**src/rtl/gf_div.sv**
```systemverilog
// GF(2^8) divider / inverter over x^8+x^4+x^3+x^2+1.
// The inverse of b is formed as b^254 by seven square-and-multiply steps,
// followed by one multiply by the dividend (or by 1 in inverse mode).
module gf_div #(
    parameter int         IO_WIDTH = 8,
    parameter logic [7:0] PP_CHAR  = 8'h1D
) (
    input  logic                clk_i,
    input  logic                rst_ni,
    input  logic                in_valid_i,
    output logic                in_ready_o,
    input  logic                mode_i,
    input  logic [IO_WIDTH-1:0] op_a_i,
    input  logic [IO_WIDTH-1:0] op_b_i,
    output logic                out_valid_o,
    input  logic                out_ready_i,
    output logic [IO_WIDTH-1:0] result_o,
    output logic                div_zero_o,
    output logic                busy_o
);

    localparam int PW = 2 * IO_WIDTH - 1;

    typedef enum logic [1:0] {
        IDLE = 2'd0,
        EXP  = 2'd1,
        MUL  = 2'd2,
        DONE = 2'd3
    } state_t;

    state_t              state, state_next;
    logic [IO_WIDTH-1:0] a_q;
    logic [IO_WIDTH-1:0] sq;
    logic [IO_WIDTH-1:0] acc;
    logic [IO_WIDTH-1:0] result_q;
    logic [IO_WIDTH-1:0] sq_next;
    logic [2:0]          cnt;
    logic                zero_q;
    logic                accept;

    // Reduce a carry-less product by folding bits k=14..8 down, high to low.
    function automatic logic [IO_WIDTH-1:0] gf_reduce(input logic [PW-1:0] prod);
        logic [PW-1:0] p;
        p = prod;
        for (int k = PW - 1; k >= IO_WIDTH; k--) begin
            if (p[k]) p = p ^ (PW'({1'b1, PP_CHAR}) << (k - IO_WIDTH));
        end
        return p[IO_WIDTH-1:0];
    endfunction

    // Carry-less multiply followed by field reduction.
    function automatic logic [IO_WIDTH-1:0] gf_mul(input logic [IO_WIDTH-1:0] x,
                                                   input logic [IO_WIDTH-1:0] y);
        logic [PW-1:0] p;
        p = '0;
        for (int i = 0; i < IO_WIDTH; i++) begin
            if (y[i]) p = p ^ (PW'(x) << i);
        end
        return gf_reduce(p);
    endfunction

    // Squaring in characteristic 2 just spreads the bits to even positions.
    function automatic logic [IO_WIDTH-1:0] gf_sq(input logic [IO_WIDTH-1:0] x);
        logic [PW-1:0] p;
        p = '0;
        for (int i = 0; i < IO_WIDTH; i++) begin
            p[2*i] = x[i];
        end
        return gf_reduce(p);
    endfunction

    assign accept      = in_valid_i && (state == IDLE);
    assign sq_next     = gf_sq(sq);
    assign in_ready_o  = (state == IDLE);
    assign out_valid_o = (state == DONE);
    assign busy_o      = (state == EXP) || (state == MUL);
    assign result_o    = result_q;
    assign div_zero_o  = zero_q && (state == DONE);

    // State register.
    always_ff @(posedge clk_i) begin
        if (!rst_ni) state <= IDLE;
        else         state <= state_next;
    end

    // Next-state logic: fixed 7 exponent steps, one multiply, then hold until taken.
    always_comb begin
        state_next = state;
        case (state)
            IDLE: if (in_valid_i)  state_next = EXP;
            EXP:  if (cnt == 3'd6) state_next = MUL;
            MUL:                   state_next = DONE;
            DONE: if (out_ready_i) state_next = IDLE;
            default:               state_next = IDLE;
        endcase
    end

    // Operand capture, square-and-multiply datapath and result register.
    always_ff @(posedge clk_i) begin
        if (!rst_ni) begin
            a_q      <= '0;
            sq       <= '0;
            acc      <= '0;
            cnt      <= '0;
            zero_q   <= 1'b0;
            result_q <= '0;
        end else begin
            if (accept) begin
                a_q    <= mode_i ? IO_WIDTH'(1) : op_a_i;
                sq     <= op_b_i;
                acc    <= IO_WIDTH'(1);
                cnt    <= '0;
                zero_q <= (op_b_i == '0);
            end else if (state == EXP) begin
                sq  <= sq_next;
                acc <= gf_mul(acc, sq_next);
                cnt <= cnt + 3'd1;
            end else if (state == MUL) begin
                result_q <= gf_mul(acc, a_q);
            end
        end
    end

endmodule

```
**config.mk**
```make
export PLATFORM = asap7
export DESIGN_NAME = gf_div
export DESIGN_NICKNAME = d
export VERILOG_FILES = /design/src/rtl/gf_div.sv
export SDC_FILE = /design/constraint.sdc
export NUM_CORES = 1
export LEC_CHECK = 0
export BUFFER_PORTS_ARGS = -buffer_cell BUFx2_ASAP7_75t_R
export CORE_MARGIN = 0.5
export CORE_UTILIZATION = 40
export CORNER = TC
export CTS_CLUSTER_DIAMETER = 10
export CTS_CLUSTER_SIZE = 8
export DETAILED_ROUTE_END_ITERATION = 10
export HOLD_SLACK_MARGIN = 5.0
export PLACE_DENSITY = 0.63
export SYNTH_ARGS = -nofsm -noshare
export SYNTH_HDL_FRONTEND = slang
export SYNTH_SLANG_ARGS = --single-unit
```
**constraint.sdc**
```tcl
# times in ps, capacitances in fF
create_clock -name clk_i -period 500 [get_ports clk_i]
set_input_delay 100 -clock clk_i [delete_from_list [all_inputs] [get_ports clk_i]]
set_output_delay 100 -clock clk_i [all_outputs]
set_load 1 [all_outputs]
```
==> results of run 1 <==
cell usage after synthesis:
cell,n
OA211x2,27
INVx1,40
NOR2x1,98
NAND2x1,12
BUFx3,5
BUFx4f,1
OR4x1,4
XNOR2x1,24
NOR2x2,1
OR2x2,25
AO21x1,27
XOR2x2,9
DFFHQNx1,38
AOI22x1,2
INVx2,1
OR3x1,15
OAI21x1,2
OA22x2,1
OA21x2,25
AO32x1,15
BUFx6f,5
AND5x1,1
AND3x1,14
NOR3x1,3
BUFx2,33
AO221x1,4
AND2x2,16
OA222x2,1
AOI21x1,5
OA31x2,3
AO22x1,4
XNOR2x2,108
path summary, 6_finish.rpt:
kind / endpoint / slack [ps] / depth (start not counted)
setup / recovery: busy_o / 72 / 4
hold / removal: a_q[2] / 61 / 2
setup reg to reg: acc[4] / 73 / 9
hold reg to reg: zero_q / 72 / 2
critical path, stage by stage (launching register included):
cell	delay, ps
DFFHQNx1	103
INVx1	61
NAND2x1	58
NAND2x1	21
BUFx2	26
cell type report:
class                      count  share of cell area
multi-input combinational    446               0.723
sequential                    38               0.151
timing repair buffer          47              0.0506
tap                           96              0.0383
inverter                      41              0.0247
clock buffer                   8              0.0124
power by group through the flow:
| stage | Combinational (mW) | Sequential (mW) | Clock [mW] |
|---|---|---|---|
| global placement | 0.312 | 0.134 | 0 |
| detailed placement | 0.314 | 0.134 | 0 |
| floorplan | 0.302 | 0.115 | 0 |
| finish | 0.315 | 0.131 | 0.0636 |
| global route | 0.326 | 0.132 | 0.0658 |
| CTS | 0.315 | 0.130 | 0.0631 |
stage by stage:
step                      cells   util  hold WS [ps]  area [um2]  setup slack, ps
final                       676  0.430          61.0        73.2             72.2
after floorplan             569      -          67.5        69.4              126
after global routing        676  0.430          59.3        73.2             59.4
after CTS                   676  0.430          61.2        73.2             74.2
after global placement      668  0.425          69.7        72.3             77.9
after detailed placement    668  0.425          69.9        72.3             73.5
flip-flops by register name (all words and copies together) (netlist names):
name,cells
result_o,8
cnt,3
acc,8
sq,8
state,2
zero_q,1
a_q,8
metal layers:
metal,GRT usage,up-vias,share of wire
M7,0,-,0
M1,-,1841,-
M2,0.210,2693,0.39
M6,0,0,0
M4,0.0163,35,0.072
M5,0.0115,0,0.012
M3,0.199,239,0.53
logic make-up (layout without fill, tap and decap cells):
group / after synthesis / after routing / synth area share
flip-flops: 38 / 38 / 0.160
AO/OA/AOI/OAI: 116 / 116 / 0.187
AND/OR/NAND/NOR: 189 / 189 / 0.243
buffers and inverters: 85 / 96 / 0.0792
XOR/XNOR: 141 / 141 / 0.331
==> results by group, run 1 <==
Run status
  • Status: completed

Critical path
  • WP data required: around 400 ps
  • Worst setup EP type: output pin
  • Crit Path Max Fanout: 16
  • Startpoint Class: flip-flop
  • Worst path arrival time: between 300 and 400 ps
  • RR Startpoint: sq[6]
  • Launch point of the worst path: state[1]
  • CP Class: reg -> out

GRT
  • Total track usage: 0.0913
  • Remaining global-route overflow: 0
  • Vias in the first global route: between 4000 and 5000
  • Largest net degree at the start of global routing: 28
  • First-pass GRT wire length: 2280 um

Finish
  • N_diodes: 0
  • Layout Nets: 600
  • Synth-to-Final Area Change: 5.35%
  • Commonest non-fill, non-tap cell in the layout: XNOR2x2
  • Register area: 11.1 um2
  • Commonest cells after routing, fill and taps aside: XNOR2x2, NOR2x1, INVx1
  • Layout cell share with drive strength beyond 1: 0.469
  • Fill cells: 855
  • Area taken by multi-input logic gates: around 53 um2

Clock tree
  • H-tree depth: 2
  • CTS Hold Bufs: 0
  • Worst-Skew Late Latency: ~57 ps
  • CTS tree: built
  • Clock transition at path regs: ~24 ps
  • CTS buffer count: 5
  • Post-CTS Resized: 0
  • # clock sinks: 38
  • Clock Path Buffers: 2
  • Root buf cell: BUFx4
  • Post-CTS Setup Bufs: 0

Pwr
  • Sw Pwr: around 210 uW
  • Power Density: approximately 7000 nW/um2
  • Leak Pwr: 71.2 nW
  • P_int: 301 uW
  • VDD IR-drop max: about 0.0019 V
  • Register share of total power: 0.256
  • Total power: roughly 510 uW
  • Clock Power Share: 0.125
  • Share of total power in combinational logic: 0.619
  • Sw Share: 0.410

Floorplan
  • Die Wd: around 14 um
  • Starting density of the core: 0.408
  • Die H: 14.2 um
  • Row cnt: between 40 and 50
  • Core region area: around 170 um2
  • Ports: 33
  • Die ar.: 201 um2

Drt
  • DR WL M3: between 700 and 800 um
  • Routed wire length per instance: ~2.2 um
  • Iteration-0 DRC Markers: 105
  • Routed length on M2: 576 um
  • DR pass1 iterations: 2
  • Detail Route Antenna Nets: 0
  • Drt via density: 7.11
  • Detailed-route via count: just under 5000
  • Post-Route WL: ~1500 um
  • Routed length on M4: approximately 110 um
  • Post-route DRC: 0

Placement
  • DP Wirelength: ~1100 um
  • RePlAce Congestion: ~0.6
  • Port-buffer cells: 32

STA
  • Slew @ Worst Pin: 131 ps
  • FMAX: around 2300 MHz
  • Fin. Hold Viols: 0
  • # setup viols final: 0
  • Fin Setup TNS: 0 ps
  • RSZ-0062 raised after global routing: no
  • Period Utilization, post-route: 0.856
  • Max-slew violation total from the final report: 0
  • Max-slew headroom: 0.590
  • Setup Skew: around 3.8 ps
  • Minimum clock period: roughly 430 ps

Logic synthesis
  • YS warnings: 1
  • Post-Syn Area: between 60 and 70 um2
  • Area leader, netlist: XNOR2x2
  • Yosys top cell area share: 0.249
  • Cell variety after synth: 32
  • Post-synthesis register bit count: 38
  • Syn Area/Cell: between 0.1 and 0.15 um2
  • Cells after Synth: 569
  • Syn nets: roughly 600
  • Synth area leaders: XNOR2x2, DFFHQNx1, NOR2x1
  • Seq/Total Area, Yosys: 0.160

Hold path
  • Min-delay src: op_a_i[2]
  • HP Class: in -> reg

Job
  • Max-cap violations: 0
Note: power is estimated with default switching activity, not from simulation.
==> inputs of run 2 (changes only) <==
Settings changed: CTS_BUF_LIST set to BUFx2_ASAP7_75t_R.
==> run 2 against run 1 <==
  * Register-to-register slack worse by 5 ps
  * Clock power is 30% lower
  * Die area unchanged
  * Critical path depth grew 5
  * Hold slack lost 3.0 ps
  * Utilization is 0.21 points lower
  * Critical endpoint is now acc[4]
==> results by group, run 2 (synthesis results as in run 1) <==
Placement
  • Port-buffer cells: 32 (unchanged)
  • Dpl cells: 668 (unchanged)
  • RePlAce Congestion: 0.587 (unchanged)
  • Setup WS pre-CTS: 73.5 ps (unchanged)
  • DP Wirelength: 1130 um (unchanged)

Critical path
  • WP data required: 543 ps (+143 ps)
  • Crit Path Max Fanout: 10 (-6)
  • R2r endpoint: acc[4]
  • Worst setup EP type: flip-flop
  • CP Class: reg -> reg
  • Startpoint Class: flip-flop
  • Setup slack, reg-to-reg: 68 ps (-5 ps)
  • Worst path arrival time: 475 ps (+147 ps)
  • Reg2Reg Depth: 9 (unchanged)
  • Worst setup path end: acc[4]
  • RR Startpoint: sq[6]
  • Launch point of the worst path: sq[6]

GRT
  • Largest net degree at the start of global routing: 28 (unchanged)
  • Vias in the first global route: 4397 (-0.20%)
  • First-pass GRT wire length: 2280 um (about the same)
  • Total track usage: 0.0911 (-0.000214)
  • Remaining global-route overflow: 0 (unchanged)

Clock tree
  • Clock Path Buffers: 2 (unchanged)
  • # clock sinks: 38 (unchanged)
  • Worst-Skew Late Latency: 56 ps (-2 ps)
  • CTS tree: built
  • CTS Hold Bufs: 0 (unchanged)
  • Clock transition at path regs: 39 ps (+15 ps)
  • Root buf cell: BUFx2
  • Post-CTS Setup Bufs: 0 (unchanged)
  • Post-CTS Resized: 0 (unchanged)
  • H-tree depth: 2 (unchanged)
  • CTS buffer count: 5 (unchanged)

Pwr
  • VDD IR-drop max: 0.00185 V (-2.4%)
  • Leak Pwr: 70.6 nW (-0.84%)
  • Power Density: 6740 nW/um2 (-3.2%)

Finish
  • Area taken by multi-input logic gates: 52.9 um2 (unchanged)
  • Non-filler cells, final: 676 (unchanged)
  • Layout Nets: 600 (unchanged)
  • Commonest cells after routing, fill and taps aside: XNOR2x2, NOR2x1, INVx1
  • Layout cell share with drive strength beyond 1: 0.469 (unchanged)
  • Synth-to-Final Area Change: 4.85%
  • Register area: 11.1 um2 (unchanged)
  • Fill cells: 856 (+0.12%)
  • N_diodes: 0 (unchanged)
  • Commonest non-fill, non-tap cell in the layout: XNOR2x2

Drt
  • DR WL M3: 776 um (-0.13%)
  • Routed length on M2: 571 um (-0.87%)
  • Routed wire length per instance: 2.18 um (-0.41%)
  • Detail Route Antenna Nets: 0 (unchanged)
  • Max layer used: M5
  • Drt via density: 7.08 (-0.48%)
  • Detailed-route via count: 4785 (-0.48%)
  • Post-Route WL: 1470 um (-0.41%)
  • Post-route DRC: 0 (unchanged)
  • Routed length on M4: 106 um (unchanged)
  • Iteration-0 DRC Markers: 103 (-1.9%)
  • DR pass1 iterations: 5 (+3)

STA
  • Fin. Hold Viols: 0 (unchanged)
  • # setup viols final: 0 (unchanged)
  • FMAX: 2310 MHz (-1.1%)
  • Minimum clock period: 432 ps (+4.57 ps)
  • Setup Skew: 6.28 ps (+2.45 ps)
  • RSZ-0062 raised after global routing: no
  • Max-slew headroom: 0.585 (-0.00457)
  • Setup slack after layout: 67.7 ps (-4.57 ps)
  • Max-slew violation total from the final report: 0 (unchanged)
  • Fin Setup TNS: 0 ps (unchanged)
  • Period Utilization, post-route: 0.865 (+0.00913)
  • Slew @ Worst Pin: 133 ps (+1.46 ps)

Hold path
  • HP Class: in -> reg
  • Hold path depth: 2 (unchanged)
  • Min-delay src: op_a_i[2]

Job
  • Max-cap violations: 0 (unchanged)

Floorplan
  • Starting density of the core: 0.408 (unchanged)
  • Die Wd: 14.2 um (unchanged)
  • Row cnt: 48 (unchanged)
  • Die ar.: 201 um2 (unchanged)
  • Core region area: 170 um2 (unchanged)
  • Die H: 14.2 um (unchanged)
  • Ports: 33 (unchanged)

Run status
  • Status: completed
## run 2: cell types whose count changed in the layout (fill, tap and decap cells not counted)
cell / change
BUFx2: +5
BUFx4: -5
INVx2: +2
BUFx10: -1
BUFx4f: -1
## run 2: layer usage
metal	global-route usage	up-vias
M7	0	-
M6	0	0
M5	0.0103	0
M4	0.0163	36
M3	0.199	233
M2	0.210	2676
M1	-	1840
## run 2: worst min-delay path by stage
| stage | to | slack [ps] |
|---|---|---|
| final | a_q[2] | 58 |
| after global routing | a_q[2] | 55 |
| after CTS | a_q[2] | 58 |
| after detailed placement | zero_q | 70 |
| after global placement | zero_q | 70 |
| after floorplan | zero_q | 67 |
## run 2: where the power goes
group          internal [mW]  total (mW)  switching [mW]
Combinational          0.163       0.316           0.153
Clock                 0.0132      0.0446          0.0314
Sequential             0.106       0.130          0.0246
Total                  0.282       0.491           0.209
## run 2: final cells by class
type	instances	area share
multi-input combinational	446	0.726
sequential	38	0.152
timing repair buffer	47	0.0509
tap	96	0.0384
inverter	41	0.0248
clock buffer	6	0.00601
clock inverter	2	0.00160
## run 2: worst max-delay path, cell delays in order, from the launching register on
cell      delay, ps
DFFHQNx1        100
XNOR2x1          57
XNOR2x2          67
NOR2x2           17
XNOR2x1          26
XNOR2x1          26
XNOR2x1          33
OA21x2           37
OA21x2           27
OA31x2           26
## run 2: metrics by stage
stage | hold slack (ps) | instance area, um2 | total power [mW] | util
detailed placement | 69.9 | 72.3 | 0.448 | 0.425
global route | 54.9 | 72.8 | 0.505 | 0.428
global placement | 69.7 | 72.3 | 0.446 | 0.425
CTS | 58.0 | 72.8 | 0.489 | 0.428
finish | 58.1 | 72.8 | 0.491 | 0.428
floorplan | 67.5 | 69.4 | 0.416 | -
